This run uses the ASAP7 PDK with modified .lib files. The gates' delay, capacitance and power values were changed, so the results differ from those of the original ASAP7. The other PDK files (.lef, .gds, wire RC) are unchanged.

$ cat src/rtl/regb_fifo_lvl.sv
// Register-based FIFO with fill level, almost-full/almost-empty thresholds,
// sticky overflow/underflow flags and full-and-read pass-through.
module regb_fifo_lvl #(
  parameter int N      = 8,
  parameter int WIDTH  = 8,
  parameter int AF_LVL = 6,
  parameter int AE_LVL = 1,
  parameter int LW     = $clog2(N + 1)
) (
  input  logic             clk,
  input  logic             res_n,
  input  logic [WIDTH-1:0] wdata,
  input  logic             shift_in,
  input  logic             shift_out,
  input  logic             clear_err,
  output logic [WIDTH-1:0] rdata,
  output logic             empty,
  output logic             full,
  output logic             almost_empty,
  output logic             almost_full,
  output logic [LW-1:0]    level,
  output logic             overflow,
  output logic             underflow
);

  localparam logic [LW-1:0]    LVL_ZERO = {LW{1'b0}};
  localparam logic [LW-1:0]    LVL_ONE  = LW'(1);
  localparam logic [LW-1:0]    LVL_N    = LW'(N);
  localparam logic [LW-1:0]    LVL_AF   = LW'(AF_LVL);
  localparam logic [LW-1:0]    LVL_AE   = LW'(AE_LVL);
  localparam logic [WIDTH-1:0] DATA_ZERO = {WIDTH{1'b0}};

  logic [WIDTH-1:0] mem_r     [N];
  logic [WIDTH-1:0] shifted_s [N];
  logic [WIDTH-1:0] mem_nxt_s [N];
  logic [LW-1:0]    level_r;
  logic [LW-1:0]    level_nxt_s;
  logic [LW-1:0]    wr_idx_s;
  logic             push_ok_s;
  logic             pop_ok_s;
  logic             ovf_evt_s;
  logic             unf_evt_s;
  logic             empty_r;
  logic             full_r;
  logic             almost_empty_r;
  logic             almost_full_r;
  logic             overflow_r;
  logic             underflow_r;

  // Accepted operations, rejected-request events and next fill level.
  always_comb begin
    push_ok_s = shift_in & ((level_r != LVL_N) | shift_out);
    pop_ok_s  = shift_out & (level_r != LVL_ZERO);
    ovf_evt_s = shift_in & ~shift_out & (level_r == LVL_N);
    unf_evt_s = shift_out & (level_r == LVL_ZERO);
    case ({push_ok_s, pop_ok_s})
      2'b10:   level_nxt_s = level_r + LVL_ONE;
      2'b01:   level_nxt_s = level_r - LVL_ONE;
      default: level_nxt_s = level_r;
    endcase
    // On a simultaneous pop the write lands one slot lower, after the shift.
    if (pop_ok_s) begin
      wr_idx_s = level_r - LVL_ONE;
    end else begin
      wr_idx_s = level_r;
    end
  end

  // Next storage contents: optional shift toward the head, then the write.
  always_comb begin
    for (int i = 0; i < N - 1; i++) begin
      shifted_s[i] = pop_ok_s ? mem_r[i+1] : mem_r[i];
    end
    shifted_s[N-1] = mem_r[N-1];
    for (int i = 0; i < N; i++) begin
      if (push_ok_s && (LW'(i) == wr_idx_s)) begin
        mem_nxt_s[i] = wdata;
      end else begin
        mem_nxt_s[i] = shifted_s[i];
      end
    end
  end

  // Storage, level, registered status flags and sticky error flags.
  always_ff @(posedge clk or negedge res_n) begin
    if (!res_n) begin
      for (int i = 0; i < N; i++) begin
        mem_r[i] <= DATA_ZERO;
      end
      level_r        <= LVL_ZERO;
      empty_r        <= 1'b1;
      full_r         <= 1'b0;
      almost_empty_r <= 1'b1;
      almost_full_r  <= 1'b0;
      overflow_r     <= 1'b0;
      underflow_r    <= 1'b0;
    end else begin
      for (int i = 0; i < N; i++) begin
        mem_r[i] <= mem_nxt_s[i];
      end
      level_r        <= level_nxt_s;
      empty_r        <= (level_nxt_s == LVL_ZERO);
      full_r         <= (level_nxt_s == LVL_N);
      almost_empty_r <= (level_nxt_s <= LVL_AE);
      almost_full_r  <= (level_nxt_s >= LVL_AF);
      // A new error in the clearing cycle keeps the flag set.
      overflow_r     <= ovf_evt_s | (overflow_r & ~clear_err);
      underflow_r    <= unf_evt_s | (underflow_r & ~clear_err);
    end
  end

  assign rdata        = mem_r[0];
  assign level        = level_r;
  assign empty        = empty_r;
  assign full         = full_r;
  assign almost_empty = almost_empty_r;
  assign almost_full  = almost_full_r;
  assign overflow     = overflow_r;
  assign underflow    = underflow_r;

endmodule

$ cat config.mk
export PLATFORM = asap7
export DESIGN_NAME = regb_fifo_lvl
export DESIGN_NICKNAME = d
export VERILOG_FILES = /design/src/rtl/regb_fifo_lvl.sv
export SDC_FILE = /design/constraint.sdc
export NUM_CORES = 1
export LEC_CHECK = 0
export BC_NLDM_LIB_FILES = /design/modified/asap7sc7p5t_AO_RVT_FF_nldm_211120.lib /design/modified/asap7sc7p5t_INVBUF_RVT_FF_nldm_220122.lib /design/modified/asap7sc7p5t_OA_RVT_FF_nldm_211120.lib /design/modified/asap7sc7p5t_SIMPLE_RVT_FF_nldm_211120.lib /design/modified/asap7sc7p5t_SEQ_RVT_FF_nldm_220123.lib
export BUFFER_PORTS_ARGS = -buffer_cell BUFx3_ASAP7_75t_R
export CORE_MARGIN = 1.2
export CORE_UTILIZATION = 61
export CORNER = BC
export CTS_CLUSTER_SIZE = 30
export DETAILED_ROUTE_END_ITERATION = 7
export GPL_TIMING_DRIVEN = 0
export HOLD_SLACK_MARGIN = 2.0
export PLACE_DENSITY = 0.82
export SYNTH_ARGS = -nofsm -noshare
export SYNTH_HDL_FRONTEND = slang
export SYNTH_SLANG_ARGS = --single-unit
$ cat constraint.sdc
# times in ps, capacitances in fF
create_clock -name clk -period 245 [get_ports clk]
set_input_delay 61.25 -clock clk [delete_from_list [all_inputs] [get_ports clk]]
set_output_delay 61.25 -clock clk [all_outputs]
set_load 2 [all_outputs]
$ cat asap7_excerpts/config.mk
# Some lines of asap7/config.mk
# The design's config.mk overrides what is set with ?=.
export DONT_USE_CELLS          = *x1p*_ASAP7* *xp*_ASAP7*
export DONT_USE_CELLS          += SDF* ICG*
export IO_PLACER_H             ?= M4
export IO_PLACER_V             ?= M5
export MIN_ROUTING_LAYER       ?= M2
export MIN_CLK_ROUTING_LAYER   ?= M4
export MAX_ROUTING_LAYER       ?= M7
$ cat asap7_excerpts/tech.lef
# Some lines of asap7/lef/asap7_tech_1x_201209.lef
LAYER M1
  TYPE ROUTING ;
  DIRECTION VERTICAL ;
  PITCH 0.036 ;
  WIDTH 0.018 ;
END M1
LAYER M2
  TYPE ROUTING ;
  DIRECTION HORIZONTAL ;
  WIDTH 0.018 ;
  PITCH 0.045 0.036 ;
END M2
LAYER M3
  TYPE ROUTING ;
  DIRECTION VERTICAL ;
  PITCH 0.036 ;
  WIDTH 0.018 ;
END M3
LAYER M4
  TYPE ROUTING ;
  DIRECTION HORIZONTAL ;
  PITCH 0.048 ;
  WIDTH 0.024 ;
END M4
LAYER M5
  TYPE ROUTING ;
  DIRECTION VERTICAL ;
  PITCH 0.048 ;
  WIDTH 0.024 ;
END M5
LAYER M6
  TYPE ROUTING ;
  DIRECTION HORIZONTAL ;
  PITCH 0.064 ;
  WIDTH 0.032 ;
END M6
LAYER M7
  TYPE ROUTING ;
  DIRECTION VERTICAL ;
  PITCH 0.064 ;
  WIDTH 0.032 ;
  TYPE ROUTING ;
  DIRECTION VERTICAL ;
END M7
# Some lines of asap7/lef/asap7sc7p5t_28_R_1x_220121a.lef
SITE asap7sc7p5t
  CLASS CORE ;
  SIZE 0.054 BY 0.270 ;
END asap7sc7p5t
$ cat asap7_excerpts/setRC.tcl
# Some lines of asap7/setRC.tcl
# kohm/um and fF/um, for estimates until the routed wires are extracted.
set_layer_rc -layer M2 -resistance 4.62311E-02 -capacitance 1.84542E-01
set_layer_rc -layer M3 -resistance 3.63251E-02 -capacitance 1.53955E-01
set_layer_rc -layer M4 -resistance 2.03083E-02 -capacitance 1.89434E-01
set_layer_rc -layer M5 -resistance 1.93005E-02 -capacitance 1.71593E-01
set_layer_rc -layer M6 -resistance 1.18619E-02 -capacitance 1.76146E-01
set_layer_rc -layer M7 -resistance 1.25311E-02 -capacitance 1.47030E-01
set_wire_rc -signal -resistance 3.23151E-02 -capacitance 1.73323E-01
set_wire_rc -clock -resistance 5.13971E-02 -capacitance 1.44549E-01
$ cat asap7_excerpts/modified/cells.lib
/* modified .lib: these are not the original PDK's values */
/* Excerpt of the modified library that the flow read. It holds, for a selection of cell families,
   the type with the most instances after synthesis of the first run. It also covers part of the
   worst setup path after synthesis of the first run. Some of that path's arcs have their delay
   table, with only the index points near the path's slews and loads. Where several tables fit an
   arc's edges, the slowest sets its delay; tables that set no delay on this path are left out. The
   other tables are samples, cut to their first index points. All files have the units and
   conditions of the first. Other cells, attributes and tables are omitted. */
/* /design/modified/asap7sc7p5t_AO_RVT_FF_nldm_211120.lib (modified) */
library (asap7sc7p5t_AO_RVT_FF_nldm_211120) {
  delay_model : table_lookup;
  capacitive_load_unit (1,ff);
  leakage_power_unit : "1pW";
  time_unit : "1ps";
  voltage_unit : "1V";
  nom_voltage : 0.77;
  lu_table_template (delay_template_7x7_x1) {
    variable_1 : input_net_transition;
    variable_2 : total_output_net_capacitance;
  }
  power_lut_template (power_template_7x7_x1) {
    variable_1 : input_transition_time;
    variable_2 : total_output_net_capacitance;
  }
  cell (AO21x1_ASAP7_75t_R) {
    area : 0.08748;
    leakage_power () {
      value : 72.1733;
    }
    pin (Y) {
      direction : output;
      function : "(A1 * A2) + (B)";
      internal_power () {
        related_pin : "B";
        when : "(!A1 * !A2)";
        rise_power (power_template_7x7_x1) {
          index_1 ("5, 10, 20");
          index_2 ("0.72, 1.44");
          values ( \
            "0.0971591, 0.10173", \
            "0.092494, 0.0962551", \
            "0.0897624, 0.0931718" \
          );
        }
      }
    }
    pin (A1) {
      direction : input;
      capacitance : 0.855611;
    }
    pin (A2) {
      direction : input;
      capacitance : 0.875159;
    }
    pin (B) {
      direction : input;
      capacitance : 0.875559;
    }
  }
  cell (AOI211x1_ASAP7_75t_R) {
    area : 0.17496;
    pin (Y) {
      direction : output;
      function : "(!A1 * !B * !C) + (!A2 * !B * !C)";
      timing () {
        related_pin : "B";
        timing_sense : negative_unate;
        timing_type : combinational;
        when : "(!A1 * A2 * !C)";
        cell_rise (delay_template_7x7_x1) {
          index_1 ("10, 20, 40");
          index_2 ("0.72, 1.44");
          values ( \
            "9.12212, 11.5686", \
            "10.7516, 13.5013", \
            "13.0803, 16.3463" \
          );
        }
      }
    }
    pin (A1) {
      direction : input;
      capacitance : 1.26376;
    }
    pin (A2) {
      direction : input;
      capacitance : 1.37586;
    }
    pin (B) {
      direction : input;
      capacitance : 1.3456;
    }
    pin (C) {
      direction : input;
      capacitance : 1.46236;
    }
  }
}
/* /design/modified/asap7sc7p5t_INVBUF_RVT_FF_nldm_220122.lib (modified) */
library (asap7sc7p5t_INVBUF_RVT_FF_nldm_211120) {
  lu_table_template (delay_template_7x7_x1) {
    variable_1 : input_net_transition;
    variable_2 : total_output_net_capacitance;
  }
  cell (BUFx2_ASAP7_75t_R) {
    area : 0.0729;
    leakage_power () {
      value : 50.4476;
    }
    pin (Y) {
      direction : output;
      function : "A";
    }
    pin (A) {
      direction : input;
      capacitance : 0.721303;
    }
  }
  cell (BUFx4f_ASAP7_75t_R) {
    area : 0.11664;
    pin (Y) {
      direction : output;
      function : "A";
      timing () {
        related_pin : "A";
        timing_sense : positive_unate;
        timing_type : combinational;
        cell_fall (delay_template_7x7_x1) {
          index_1 ("5, 10, 20, 40, 80");
          index_2 ("5.76, 11.52, 23.04");
          values ( \
            "21.759, 27.2322, 37.3246", \
            "24.2118, 29.6748, 39.7873", \
            "28.5859, 34.0707, 44.1239", \
            "35.4154, 41.0641, 51.3294", \
            "44.9396, 50.8529, 61.1955" \
          );
        }
      }
    }
    pin (A) {
      direction : input;
      capacitance : 1.36244;
    }
  }
  cell (INVx1_ASAP7_75t_R) {
    area : 0.04374;
    leakage_power () {
      value : 28.7023;
    }
    pin (Y) {
      direction : output;
      function : "!A";
    }
    pin (A) {
      direction : input;
      capacitance : 1.02557;
    }
  }
  cell (INVx2_ASAP7_75t_R) {
    area : 0.05832;
    pin (Y) {
      direction : output;
      function : "!A";
      timing () {
        related_pin : "A";
        timing_sense : negative_unate;
        timing_type : combinational;
        cell_rise (delay_template_7x7_x1) {
          index_1 ("20, 40, 80");
          index_2 ("5.76, 11.52");
          values ( \
            "22.1745, 32.8565", \
            "29.6241, 42.4808", \
            "39.8063, 57.2005" \
          );
        }
      }
    }
    pin (A) {
      direction : input;
      capacitance : 1.98067;
    }
  }
}
/* /design/modified/asap7sc7p5t_OA_RVT_FF_nldm_211120.lib (modified) */
library (asap7sc7p5t_OA_RVT_FF_nldm_211120) {
  lu_table_template (delay_template_7x7_x1) {
    variable_1 : input_net_transition;
    variable_2 : total_output_net_capacitance;
  }
  cell (OA211x2_ASAP7_75t_R) {
    area : 0.11664;
    leakage_power () {
      value : 101.08;
    }
    pin (Y) {
      direction : output;
      function : "(A1 * B * C) + (A2 * B * C)";
    }
    pin (A1) {
      direction : input;
      capacitance : 0.671046;
    }
    pin (A2) {
      direction : input;
      capacitance : 0.70732;
    }
    pin (B) {
      direction : input;
      capacitance : 0.541901;
    }
    pin (C) {
      direction : input;
      capacitance : 0.554604;
    }
  }
  cell (OA21x2_ASAP7_75t_R) {
    area : 0.10206;
    pin (Y) {
      direction : output;
      function : "(A1 * B) + (A2 * B)";
      timing () {
        related_pin : "A1";
        timing_sense : positive_unate;
        timing_type : combinational;
        cell_fall (delay_template_7x7_x1) {
          index_1 ("20, 40, 80");
          index_2 ("1.44, 2.88");
          values ( \
            "16.8114, 18.8638", \
            "19.6966, 21.8157", \
            "24.0788, 26.312" \
          );
        }
      }
    }
    pin (A1) {
      direction : input;
      capacitance : 0.766763;
    }
    pin (A2) {
      direction : input;
      capacitance : 0.804128;
    }
    pin (B) {
      direction : input;
      capacitance : 0.789038;
    }
  }
}
/* /design/modified/asap7sc7p5t_SIMPLE_RVT_FF_nldm_211120.lib (modified) */
library (asap7sc7p5t_SIMPLE_RVT_FF_nldm_250407) {
  lu_table_template (delay_template_7x7) {
    variable_1 : input_net_transition;
    variable_2 : total_output_net_capacitance;
  }
  power_lut_template (power_template_7x7) {
    variable_1 : input_transition_time;
    variable_2 : total_output_net_capacitance;
  }
  cell (AND2x2_ASAP7_75t_R) {
    area : 0.08748;
    cell_leakage_power : 89.5617;
    leakage_power () {
      value : 89.5617;
    }
    pin (Y) {
      direction : output;
      function : "(A * B)";
      timing () {
        related_pin : "A";
        timing_sense : positive_unate;
        timing_type : combinational;
        cell_rise (delay_template_7x7) {
          index_1 ("5, 10, 20");
          index_2 ("1.44, 2.88");
          values ( \
            "17.152, 20.0889", \
            "18.2968, 21.2309", \
            "20.34, 23.2897" \
          );
        }
      }
      internal_power () {
        related_pin : "B";
        rise_power (power_template_7x7) {
          index_1 ("5, 10");
          index_2 ("1.44, 2.88, 5.76");
          values ( \
            "0.461979, 0.477406, 0.492255", \
            "0.454994, 0.468478, 0.48483" \
          );
        }
      }
    }
    pin (A) {
      direction : input;
      capacitance : 0.831325;
    }
    pin (B) {
      direction : input;
      capacitance : 0.848206;
    }
  }
  cell (NAND2x1_ASAP7_75t_R) {
    area : 0.08748;
    cell_leakage_power : 69.3717;
    leakage_power () {
      value : 69.3717;
    }
    pin (Y) {
      direction : output;
      function : "(!A) + (!B)";
      timing () {
        related_pin : "A";
        timing_sense : negative_unate;
        timing_type : combinational;
        cell_rise (delay_template_7x7) {
          index_1 ("5, 10, 20");
          index_2 ("0.72, 1.44, 2.88");
          values ( \
            "9.46103, 11.9038, 16.6521", \
            "11.4607, 13.918, 18.6987", \
            "14.999, 17.9229, 22.8921" \
          );
        }
      }
    }
    pin (A) {
      direction : input;
      capacitance : 1.21925;
    }
    pin (B) {
      direction : input;
      capacitance : 1.22102;
    }
  }
  cell (NOR2x1_ASAP7_75t_R) {
    area : 0.08748;
    cell_leakage_power : 30.2761;
    leakage_power () {
      value : 30.2761;
    }
    pin (Y) {
      direction : output;
      function : "(!A * !B)";
      timing () {
        related_pin : "A";
        timing_sense : negative_unate;
        timing_type : combinational;
        cell_fall (delay_template_7x7) {
          index_1 ("20, 40, 80");
          index_2 ("0.72, 1.44, 2.88");
          values ( \
            "15.6143, 18.9266, 24.4817", \
            "20.0993, 24.4582, 31.6776", \
            "26.1898, 31.7895, 41.3211" \
          );
        }
      }
    }
    pin (A) {
      direction : input;
      capacitance : 1.3618;
    }
    pin (B) {
      direction : input;
      capacitance : 1.38024;
    }
  }
  cell (OR5x1_ASAP7_75t_R) {
    area : 0.11664;
    cell_leakage_power : 40.5362;
    leakage_power () {
      value : 40.5362;
    }
    pin (Y) {
      direction : output;
      function : "(A) + (B) + (C) + (D) + (E)";
      timing () {
        related_pin : "A";
        timing_sense : positive_unate;
        timing_type : combinational;
        cell_rise (delay_template_7x7) {
          index_1 ("5, 10");
          index_2 ("0.72, 1.44, 2.88");
          values ( \
            "9.35697, 11.0287, 14.0625", \
            "10.5426, 12.2142, 15.2553" \
          );
        }
      }
    }
    pin (A) {
      direction : input;
      capacitance : 0.85101;
    }
    pin (B) {
      direction : input;
      capacitance : 0.783717;
    }
    pin (C) {
      direction : input;
      capacitance : 0.780711;
    }
    pin (D) {
      direction : input;
      capacitance : 0.78132;
    }
    pin (E) {
      direction : input;
      capacitance : 0.842473;
    }
  }
  cell (TIEHIx1_ASAP7_75t_R) {
    area : 0.04374;
    cell_leakage_power : 0.830252;
    leakage_power () {
      value : 0.830252;
    }
    pin (H) {
      direction : output;
      function : "1";
    }
  }
  cell (XNOR2x2_ASAP7_75t_R) {
    area : 0.16038;
    cell_leakage_power : 91.0754;
    leakage_power () {
      value : 91.0754;
    }
    pin (Y) {
      direction : output;
      function : "(A * B) + (!A * !B)";
      timing () {
        related_pin : "A";
        timing_sense : non_unate;
        timing_type : combinational;
        cell_rise (delay_template_7x7) {
          index_1 ("5, 10, 20");
          index_2 ("1.44, 2.88");
          values ( \
            "23.2235, 25.763", \
            "24.5176, 27.0631", \
            "26.7824, 29.3247" \
          );
        }
      }
    }
    pin (A) {
      direction : input;
      capacitance : 1.24458;
    }
    pin (B) {
      direction : input;
      capacitance : 1.16649;
    }
  }
}
/* /design/modified/asap7sc7p5t_SEQ_RVT_FF_nldm_220123.lib (modified) */
library (asap7sc7p5t_SEQ_RVT_FF_nldm_220123) {
  lu_table_template (delay_template_7x7) {
    variable_1 : input_net_transition;
    variable_2 : total_output_net_capacitance;
  }
  power_lut_template (passive_power_template_7x1) {
    variable_1 : input_transition_time;
  }
  cell (DFFASRHQNx1_ASAP7_75t_R) {
    area : 0.37908;
    leakage_power () {
      value : 118.216;
    }
    pin (QN) {
      direction : output;
      function : "IQN";
      timing () {
        related_pin : "CLK";
        timing_sense : non_unate;
        timing_type : rising_edge;
        cell_fall (delay_template_7x7) {
          index_1 ("5, 10, 20");
          index_2 ("5.76, 11.52, 23.04");
          values ( \
            "53.5704, 68.3294, 94.6755", \
            "55.0287, 69.7871, 96.1105", \
            "57.6935, 72.4494, 98.7677" \
          );
        }
      }
    }
    pin (CLK) {
      direction : input;
      capacitance : 0.523278;
      internal_power () {
        when : "(!D * !RESETN * !SETN * !QN)";
        rise_power (passive_power_template_7x1) {
          index_1 ("5, 10, 20");
          values ( \
            "0.24084, 0.237355, 0.23398" \
          );
        }
      }
    }
    pin (D) {
      direction : input;
      capacitance : 0.648366;
    }
    pin (RESETN) {
      direction : input;
      capacitance : 0.835025;
    }
    pin (SETN) {
      direction : input;
      capacitance : 1.21104;
    }
    ff (IQN,IQNN) {
      clear : "!SETN";
      clocked_on : "CLK";
      next_state : "!D";
      preset : "!RESETN";
    }
  }
}
The following results are with the modified .lib, not the original.
### Use of the excerpt's cells after synthesis of the first run

Instances and area:

| library cell | count | area (sq um) |
|---|---|---|
| DFFASRHQNx1 | 74 | 28.052 |
| INVx1 | 45 | 1.968 |
| AO21x1 | 44 | 3.849 |
| AND2x2 | 36 | 3.149 |
| AOI211x1 | 34 | 5.949 |
| NAND2x1 | 34 | 2.974 |
| OA211x2 | 27 | 3.149 |
| BUFx2 | 16 | 1.166 |
| OA21x2 | 11 | 1.123 |
| BUFx4f | 5 | 0.583 |
| NOR2x1 | 5 | 0.437 |
| OR5x1 | 3 | 0.350 |
| INVx2 | 3 | 0.175 |
| XNOR2x2 | 1 | 0.160 |
| TIEHIx1 | 1 | 0.044 |
| other types (17) | 72 | 9.010 |
| total | 411 | 62.140 |

### Slew, load and delay along the worst setup path after synthesis of the first run

OpenSTA, ideal clock, no wires.

| launch | value |
|---|---|
| path kind | flip-flop to flip-flop |
| launch clock arrival | 0.0 ps |

Arc by arc:

| library cell | arc | edges | slew at the input (ps) | fanout | output load (fF) | arc delay (ps) |
|---|---|---|---|---|---|---|
| DFFASRHQNx1 | CLK to QN | rise to fall | 0.0 | 5 | 6.77 | 54.7 |
| INVx2 | A to Y | fall to rise | 42.8 | 6 | 6.37 | 31.7 |
| NOR2x1 | A to Y | rise to fall | 39.7 | 3 | 2.24 | 28.4 |
| OA21x2 | A1 to Y | fall to fall | 32.4 | 1 | 1.36 | 18.5 |
| BUFx4f | A to Y | fall to fall | 7.0 | 7 | 9.44 | 26.2 |
| BUFx4f | A to Y | fall to fall | 21.7 | 10 | 9.69 | 32.9 |
| AOI211x1 | B to Y | fall to rise | 22.6 | 1 | 0.87 | 11.6 |
| AO21x1 | B to Y | rise to rise | 15.1 | 1 | 0.65 | 11.1 |

| end of the path | value |
|---|---|
| arrival time | 215.2 ps |
| data required time | 231.0 ps |
| path slack | 15.9 ps |

The following results are with the modified .lib, not the original.
==> metrics.csv, run 1 <==
metric,value,unit
p_per_area,35400,nW/um^2
cp.required,318,ps
max_freq,3860,MHz
coreArea,97.6,sq um
port-buffer-count,22,
yosys-top-cells-count,"DFFASRHQNx1, INVx1, AO21x1, AND2x2",
fin_area,76.5,sq um
synth_warnings,1,
outcome,"complete, but fails checks",
drtPass1Iterations,4,
cts.clk_slew.worst_paths,43,ps
multi_input_area,28.4,sq um
root_buffer,BUFx2,
avgRoutedWirePerCell,1.91,microns
fin_crit,259,ps
synth_seq_cells,74,
die_y,12.5,microns
async_reset_ff_frac,1.00,
cts-buffers-inserted,9,
cts_sinks,74,
dieArea,156,sq um
critPathMaxFanout,7,
rsz0062_at_grt,true,
clockBufferDepth,2,
final.setup_skew,6.04,ps
slew_headroom,0.0572,
synth.most_common_cell,DFFASRHQNx1,
drt-initial-drc-count,86,
setup_ws,-13.9,ps
regArea,28.1,sq um
initial_utilization,0.636,
syn_inst,411,
gp_congestion,0.571,
drv_cap,0,
via_per_inst,6.83,
placed_area,69.4,sq um
die_w,12.5,microns
drive_above_1_share,0.406,
reg2reg_depth,8,
drc,0,
clock_latency,75,ps
std_cell_rows,36,
crit_arrival,332,ps
n_antenna_cell,0,
crit_type,flop to flop,
synth_top_area_frac,0.451,
final_cells,617,
tns,-540,ps
cts_tree,built,
dp.cells,578,
vias,4215,
grt_start_max_net_pins,75,
holdPathStages,2,
leakage,32.2,nW
grt_pass1_wl,1890,microns
grt_pass1_vias,4076,
violations,setup timing,
critPathCaptureType,flop,
io_pins,31,
nets,553,
timing.final.hold_violations,0,
startpoint_type,flop,
wirelength,1180,microns
synthDistinctLibCells,32,
worst_slew_pin_slew,302,ps
n_fill_cell,431,
finalSetupViolCount,65,
cts_htree_levels,3,
ys_seq_area_frac,0.451,
syn2layout_area_growth,23.2,%
netlist_area,62.1,sq um
hp-class,input pin to flop,
hpwl,777,microns
synth_top_cell_by_area,DFFASRHQNx1,
period_share,1.06,
ir_worst_vdd,14.6,mV
synthTopCellsByArea,"DFFASRHQNx1, AOI211x1, AO21x1",
grt_util_all_layers,0.0939,
ant_nets,0,
ys.flop_type,DFFASRHQNx1,
maxSlewViolCount,0,
grt_overflow,0,
synth.avg_cell_area,0.151,sq um
total_power,2.71,mW
==> metrics by stage <==
step	util	hold WS (ps)	setup WS, ps
after floorplan	-	36.7	15.9
after detailed placement	0.710	49.0	-30.9
after global placement	0.710	48.6	-28.9
after CTS	0.762	4.58	-12.9
after global routing	0.784	11.4	-18.1
final	0.784	15.6	-13.9
==> logic make-up after synthesis <==
| logic type | count (synthesis) | synth area share |
|---|---|---|
| DFF | 74 | 0.451 |
| and+or+nand+nor | 102 | 0.152 |
| other | 1 | 0.000704 |
| xor gates and xnor gates | 1 | 0.00258 |
| AOI/OAI and AO/OA | 141 | 0.269 |
| buffers and inverters | 92 | 0.124 |
==> layer usage <==
metal  up-vias  wire length [microns]  track usage
M5           0                     22       0.0202
M2        2345                    391        0.206
M4          29                    134       0.0253
M6           0                      0            0
M3         264                    628        0.204
M1        1577                      -            -
M7           -                      0            0
==> sequential cells by signal, indices dropped and copies added (netlist names) <==
| signal | count |
|---|---|
| empty | 1 |
| rdata | 8 |
| full | 1 |
| almost_full | 1 |
| level | 4 |
| almost_empty | 1 |
| underflow | 1 |
| mem_r | 56 |
| overflow | 1 |
==> final timing paths <==
path / start / end / slack [ps]
setup / recovery: level[0] / mem_r[47] / -14
hold / removal: wdata[6] / rdata[6] / 16
setup reg to reg: level[0] / mem_r[47] / -14
hold reg to reg: mem_r[28] / mem_r[36] / 50
max in group asynchronous: res_n / mem_r[30] / 143
min in group asynchronous: res_n / level[1] / 22
==> cell usage in the layout, fill, tap and decap left out, drive strengths merged <==
cell type	count
OR2	3
NOR3	1
OA211	27
AND3	9
BUF	102
NAND2	34
NOR2	5
DFFASRHQN	74
INV	51
AOI21	2
OAI21	2
AND4	4
XNOR2	1
OR5	3
AO32	4
OR4	2
TIEHI	74
AO21	61
OR3	3
OA21	11
AND2	36
AOI211	34
AND5	2
==> timing repair <==
item / 4_1_cts / 5_1_grt
endpoints found under the hold margin: 0 / 2
pin swaps: 3 / 17
cloned: 4 / 4
setup buffers: 15 / 9
hold buffers: 0 / 1
resized for setup: 38 / 32
setup endpoints to repair: 39 / 75
==> power by group <==
| part | switching (mW) | total (mW) | internal [mW] |
|---|---|---|---|
| clock network | 0.174 | 0.317 | 0.143 |
| logic | 0.799 | 1.66 | 0.861 |
| registers | 0.198 | 0.736 | 0.539 |
| total | 1.17 | 2.71 | 1.54 |
==> worst max-delay path, stage by stage (launching register included) <==
cell	delay [ps]
DFFASRHQNx1	59
BUFx6f	32
AND4x2	40
OR2x2	20
BUFx12f	29
BUFx12f	27
NAND2x2	8
OA211x2	22
AO21x2	15
==> cell type report <==
type                       instances  share of cell area
multi-input combinational        244               0.371
sequential                        74               0.366
timing repair buffer              55              0.0792
buffer                            34              0.0655
tie                               74              0.0423
inverter                          48              0.0288
tap                               72              0.0274
clock buffer                      13              0.0175
clock inverter                     3             0.00210
(Power assumes the default switching activity.)
==> inputs of run 2 (changes only) <==
- ABC_AREA: default -> 1
- PLACE_DENSITY: 0.82 -> 0.85
The following results are with the modified .lib, not the original.
==> run 2 against run 1 <==
The flow still finishes with violations (setup timing). Synthesized cell count rose by 25%. Worst hold slack got worse by 2.8 ps. Final area up 9.3%. Power is 9.1% higher. Non-clock buffer count grew 18. Die area increased by 7.8%. Clock power shrank 13%.
==> metrics.csv, run 2 <==
metric,value,unit,change
synthTopCellsByArea,"DFFASRHQNx1, OAI21x1, OA21x2",,"was DFFASRHQNx1, AOI211x1, AO21x1"
violations,setup timing,,unchanged
clockBufferDepth,2,,unchanged
cts_sinks,74,,unchanged
wirelength,1580,microns,was 1180 microns
synthDistinctLibCells,27,,was 32
port-buffer-count,20,,was 22
total_power,2.96,mW,was 2.71 mW
cts.clk_slew.worst_paths,44,ps,was 43 ps
period_share,1.14,,was 1.06
hpwl,994,microns,was 777 microns
n_fill_cell,491,,was 431
critPathMaxStageDelay,49,ps,was 59 ps
setup_ws,-35.3,ps,was -13.9 ps
nets,672,,was 553
reg2reg_depth,9,,was 8
regArea,28.1,sq um,unchanged
switchingPower,1.47,mW,was 1.17 mW
synth_top_area_frac,0.412,,was 0.451
intPower,1.48,mW,was 1.54 mW
grt_pass1_vias,4951,,was 4076
maxSlewViolCount,0,,unchanged
netlist_area,68.2,sq um,was 62.1 sq um
hp-class,input pin to flop,,unchanged
synth_seq_cells,74,,unchanged
ys.flop_type,DFFASRHQNx1,,unchanged
multi_input_area,32.9,sq um,was 28.4 sq um
slowest_stage,DFFASRHQNx1,,unchanged
vias,5343,,was 4215
startpoint_type,flop,,unchanged
holdPathStages,2,,unchanged
placed_area,76.0,sq um,was 69.4 sq um
ys_seq_area_frac,0.412,,was 0.451
std_cell_rows,38,,was 36
drc,0,,unchanged
rsz0062_at_grt,true,,unchanged
critPathCaptureType,flop,,unchanged
regToRegEndpoint,mem_r[5],,was mem_r[47]
synth_warnings,1,,unchanged
crit_family,simple AND/OR/NAND/NOR gates,,was buffers and inverters
grt_pass1_wl,2420,microns,was 1890 microns
die_w,13.0,microns,was 12.5 microns
p_per_area,35400,nW/um^2,about the same
p_seq_frac,0.242,,was 0.271
leakage,34.2,nW,was 32.2 nW
synth_top_cell_by_area,DFFASRHQNx1,,unchanged
critPathMaxFanout,8,,was 7
slew_headroom,0.136,,was 0.0572
grt_util_all_layers,0.113,,was 0.0939
dp_slack,-23.9,ps,was -30.9 ps
grt_use_m3,0.249,,was 0.204
worst_slew_pin_slew,276,ps,was 302 ps
worst_hold_path.endpoint,mem_r[7],,was rdata[6]
yosys-top-cells-count,"OAI21x1, INVx1, DFFASRHQNx1, OA21x2",,"was DFFASRHQNx1, INVx1, AO21x1, AND2x2"
n_antenna_cell,0,,unchanged
avgRoutedWirePerCell,2.13,microns,was 1.91 microns
cts-buffers-inserted,9,,unchanged
top_register,mem_r,,unchanged
p_clk_frac,0.093,,was 0.117
root_buffer,BUFx2,,unchanged
critical_path_buf_inv_count,2,,was 3
grt_overflow,0,,unchanged
ir_worst_vdd,17.5,mV,was 14.6 mV
syn2layout_area_growth,22.7,%,was 23.2%
fin_crit,280,ps,was 259 ps
crit_type,flop to flop,,unchanged
clock_latency,78,ps,was 75 ps
timing.final.hold_violations,0,,unchanged
largest_reg_flops,56,,unchanged
die_y,13.0,microns,was 12.5 microns
p_sw_frac,0.498,,was 0.432
m4_usage,0.0267,,was 0.0253
outcome,"complete, but fails checks",,unchanged
initial_utilization,0.634,,was 0.636
grt_util_m2,0.237,,was 0.206
max_freq,3570,MHz,was 3860 MHz
cp.required,308,ps,was 318 ps
cts_tree,built,,unchanged
io_pins,31,,unchanged
crit-reg2reg-launch,level[0],,unchanged
final.setup_skew,7.20,ps,was 6.04 ps
rrSetupSlack,-35,ps,was -14 ps
drt-initial-drc-count,169,,was 86
tns,-1851,ps,was -540 ps
ant_nets,0,,unchanged
grt-busiest-layer,M3,,was M2
synth.avg_cell_area,0.132,sq um,was 0.151 sq um
finalSetupViolCount,74,,was 65
layout_commonest_cell,OAI21x1,,
final_cell_mix,"OAI21x1, DFFASRHQNx1, TIEHIx1",,"was DFFASRHQNx1, TIEHIx1, INVx1, BUFx3, AO21x1"
syn_inst,515,,was 411
cts_htree_levels,3,,unchanged
crit_arrival,344,ps,was 332 ps
cp_cell_sequence,"BUFx6f, NAND3x2, OAI21x1, OAI21x1, NAND2x2, OR3x2, BUFx6f, NAND2x1, OA21x2",,"was BUFx6f, AND4x2, OR2x2, BUFx12f, BUFx12f, NAND2x2, OA211x2, AO21x2"
dieArea,168,sq um,was 156 sq um
drv_cap,0,,unchanged
grt_start_max_net_pins,75,,unchanged
gp_congestion,0.601,,was 0.571
drtPass1Iterations,4,,unchanged
synth.most_common_cell,OAI21x1,,was DFFASRHQNx1
coreArea,107,sq um,was 97.6 sq um
min_from,wdata[7],,was wdata[6]
p_comb_frac,0.665,,was 0.612
via_per_inst,7.22,,was 6.83
drive_above_1_share,0.477,,was 0.406
fin_area,83.6,sq um,was 76.5 sq um
async_reset_ff_frac,1.00,,unchanged
run 2: timing repair:
action,in CTS,in global routing
resized for setup,55,37
hold buffers,1,1
setup buffers,27,7
pin swaps,48,37
endpoints found under the hold margin,1,1
cloned,10,2
setup endpoints to repair,79,76
run 2: through the flow:
| step | util | cells | hold slack, ps |
|---|---|---|---|
| 6_report | 0.778 | 740 | 12.8 |
| 5_1_grt | 0.778 | 740 | 5.99 |
| 4_1_cts | 0.760 | 733 | 2.12 |
| 3_5_place_dp | 0.707 | 684 | 44.6 |
| 3_3_place_gp | 0.707 | 684 | 44.5 |
| 2_1_floorplan | - | 588 | 36.7 |
run 2: cell type report:
cell class,count,area share
clock buffers,10,0.00959
well taps,76,0.0265
inverters,80,0.0507
flip-flops and latches,74,0.335
clock inverters,6,0.00471
repair buffers,67,0.0830
multi-input cells,313,0.394
tie cells,74,0.0387
plain buffers,40,0.0575
run 2: worst register-to-register path, stage delays in order, from the launching register on:
cell and delay [ps]:
DFFASRHQNx1 49, BUFx6f 30, NAND3x2 27, OAI21x1 29, OAI21x1 24, NAND2x2 20, OR3x2 32, BUFx6f 29
NAND2x1 14, OA21x2 14
run 2: metal layers:
layer | wire length [microns] | vias to the layer above
M6 | 0 | 0
M4 | 202 | 54
M1 | - | 1927
M3 | 857 | 475
M5 | 50 | 0
M7 | 0 | -
M2 | 467 | 2887
run 2: worst max path at each step:
stage,start,endpoint,slack [ps],cells past startpoint
after floorplan,level[2],mem_r[5],-5,8
after global routing,level[1],mem_r[5],-39,9
after detailed placement,level[0],mem_r[18],-24,9
after CTS,level[1],level[1],-27,4
final,level[0],mem_r[5],-35,9
after global placement,level[0],mem_r[18],-21,9
run 2: power by group through the flow:
stage | clock [mW] | sequential [mW] | combinational, mW
2_1_floorplan | 0 | 0.700 | 1.39
3_3_place_gp | 0 | 0.717 | 1.58
3_5_place_dp | 0 | 0.723 | 1.60
4_1_cts | 0.275 | 0.711 | 1.83
5_1_grt | 0.291 | 0.729 | 2.02
6_report | 0.275 | 0.716 | 1.97
run 2: logic make-up (layout without fill, tap and decap cells):
kind of cell / after synthesis / in the layout / share of synthesized area
AND/OR/NAND/NOR: 155 / 155 / 0.219
other: 1 / 74 / 0.000642
XOR/XNOR: 3 / 3 / 0.00706
buffers and inverters: 128 / 203 / 0.114
flip-flops: 74 / 74 / 0.412
AO/OA/AOI/OAI: 154 / 155 / 0.248
==> inputs of run 3 (changes only) <==
- ABC_AREA: 1 -> 0
The following results are with the modified .lib, not the original.
==> run 3 against run 2 <==
The run still ends with setup timing unresolved. Largest power group unchanged. Clock-buffer cell count rose by 2. Critical endpoint is now mem_r[47]. Maximum frequency increased by 8.2%. Utilization shrank 0.64 points.
==> metrics.csv, run 3 (synthesis gave the netlist of run 1 again) <==
metric,value,unit,change
regToRegEndpoint,mem_r[47],,was mem_r[5]
final_cells,614,,was 740
startpoint_type,flop,,unchanged
grt_start_max_net_pins,75,,unchanged
gp_congestion,0.555,,was 0.601
crit-reg2reg-launch,level[0],,unchanged
coreArea,97.6,sq um,was 107 sq um
min_from,wdata[6],,was wdata[7]
reg2reg_depth,8,,was 9
setup_ws,-14.1,ps,was -35.3 ps
cp.required,318,ps,was 308 ps
drc,0,,unchanged
cts_sinks,74,,unchanged
leakage,30.9,nW,was 34.2 nW
drtPass1Iterations,4,,unchanged
worst_slew_pin_slew,268,ps,was 276 ps
dp.cells,578,,was 684
cts-buffers-inserted,9,,unchanged
ant_nets,0,,unchanged
drt-initial-drc-count,175,,was 169
multi_input_area,27.6,sq um,was 32.9 sq um
maxSlewViolCount,0,,unchanged
syn2layout_area_growth,21.2,%,was 22.7%
via_per_inst,6.98,,was 7.22
port-buffer-count,22,,was 20
holdPathStages,2,,unchanged
top_register,mem_r,,unchanged
cts_tree,built,,unchanged
max_freq,3860,MHz,was 3570 MHz
fin_area,75.3,sq um,was 83.6 sq um
p_per_area,34700,nW/um^2,was 35400 nW/um^2
crit_arrival,332,ps,was 344 ps
cts_htree_levels,3,,unchanged
grt-busiest-layer,M2,,was M3
violations,setup timing,,unchanged
critPathCaptureType,flop,,unchanged
die_w,12.5,microns,was 13.0 microns
grt_pass1_wl,1960,microns,was 2420 microns
grt_pass1_vias,4053,,was 4951
grt_util_m2,0.213,,was 0.237
hp-class,input pin to flop,,unchanged
p_seq_frac,0.281,,was 0.242
drive_above_1_share,0.413,,was 0.477
nets,550,,was 672
cts.clk_slew.worst_paths,42,ps,was 44 ps
hpwl,783,microns,was 994 microns
vias,4286,,was 5343
clock_latency,75,ps,was 78 ps
critPathMaxFanout,6,,was 8
worst_hold_path.endpoint,rdata[6],,was mem_r[7]
drv_cap,0,,unchanged
root_buffer,BUFx2,,unchanged
avgRoutedWirePerCell,2.06,microns,was 2.13 microns
final.setup_skew,6.08,ps,was 7.20 ps
finalSetupViolCount,66,,was 74
grt_util_all_layers,0.0985,,was 0.113
wirelength,1270,microns,was 1580 microns
final_cell_mix,"DFFASRHQNx1, TIEHIx1, INVx1",,"was OAI21x1, DFFASRHQNx1, TIEHIx1"
rsz0062_at_grt,true,,unchanged
n_fill_cell,428,,was 491
timing.final.hold_violations,0,,unchanged
intPower,1.46,mW,was 1.48 mW
dp_slack,-34.1,ps,was -23.9 ps
p_clk_frac,0.106,,was 0.093
initial_utilization,0.636,,was 0.634
slew_headroom,0.161,,was 0.136
switchingPower,1.16,mW,was 1.47 mW
fin_crit,259,ps,was 280 ps
m4_usage,0.0302,,was 0.0267
clockBufferDepth,2,,unchanged
rrSetupSlack,-14,ps,was -35 ps
ir_worst_vdd,11.9,mV,was 17.5 mV
n_antenna_cell,0,,unchanged
largest_reg_flops,56,,unchanged
die_y,12.5,microns,was 13.0 microns
outcome,"complete, but fails checks",,unchanged
p_comb_frac,0.613,,was 0.665
crit_type,flop to flop,,unchanged
io_pins,31,,unchanged
grt_overflow,0,,unchanged
std_cell_rows,36,,was 38
period_share,1.06,,was 1.14
placed_area,69.4,sq um,was 76.0 sq um
dieArea,156,sq um,was 168 sq um
regArea,28.1,sq um,unchanged
p_sw_frac,0.443,,was 0.498
grt_use_m3,0.210,,was 0.249
-- run 3: power by group through the flow --
stage | clock (mW) | combinational, mW | sequential [mW]
finish | 0.278 | 1.60 | 0.733
global route | 0.293 | 1.66 | 0.745
CTS | 0.276 | 1.52 | 0.711
detailed placement | 0 | 1.35 | 0.719
global placement | 0 | 1.33 | 0.714
floorplan | 0 | 1.17 | 0.703
-- run 3: how the worst max path moves through the flow --
stage | from | end | slack, ps
global placement | shift_out | mem_r[22] | -30
finish | level[0] | mem_r[47] | -14
CTS | level[0] | level[0] | -13
detailed placement | shift_out | mem_r[21] | -34
global route | level[0] | mem_r[28] | -18
floorplan | level[1] | mem_r[53] | 16
-- run 3: per-layer routing --
metal  routed length, microns  vias to the layer above  part of all wire
M1                          -                     1571                 -
M2                        402                     2367              0.32
M3                        686                      319              0.54
M4                        151                       29              0.12
M5                         27                        0             0.021
M6                          0                        0                 0
M7                          0                        -                 0
-- run 3: final cells by class --
class	count	share of cell area
clock buffer	12	0.0135
tap	72	0.0279
buffer	34	0.0662
inverter	48	0.0292
clock inverter	4	0.00310
tie	74	0.0430
sequential	74	0.372
multi-input combinational	244	0.367
timing repair buffer	52	0.0782
-- run 3: metrics by stage --
step / util / TNS [ps] / power (mW) / hold WS, ps
6_report: 0.772 / -575 / 2.61 / 14.5
5_1_grt: 0.772 / -782 / 2.70 / 10.7
4_1_cts: 0.753 / -527 / 2.50 / 5.00
3_5_place_dp: 0.710 / -1476 / 2.07 / 48.7
3_3_place_gp: 0.710 / -1325 / 2.04 / 48.6
2_1_floorplan: - / 0 / 1.88 / 36.7
-- run 3: repair_timing --
item	in CTS	in global routing
gates cloned	3	7
pin swaps	4	21
setup buffers	17	2
hold buffers	0	1
resized for setup	26	37
setup endpoints to repair	39	76
hold endpoints to repair	0	2
-- run 3: worst max-delay path: stages (launching register included) --
cell	delay, ps
DFFASRHQNx1	59
BUFx6f	31
AND4x2	40
OR2x2	21
BUFx12f	28
BUFx12f	28
NAND2x2	8
OA211x2	22
AO21x2	16
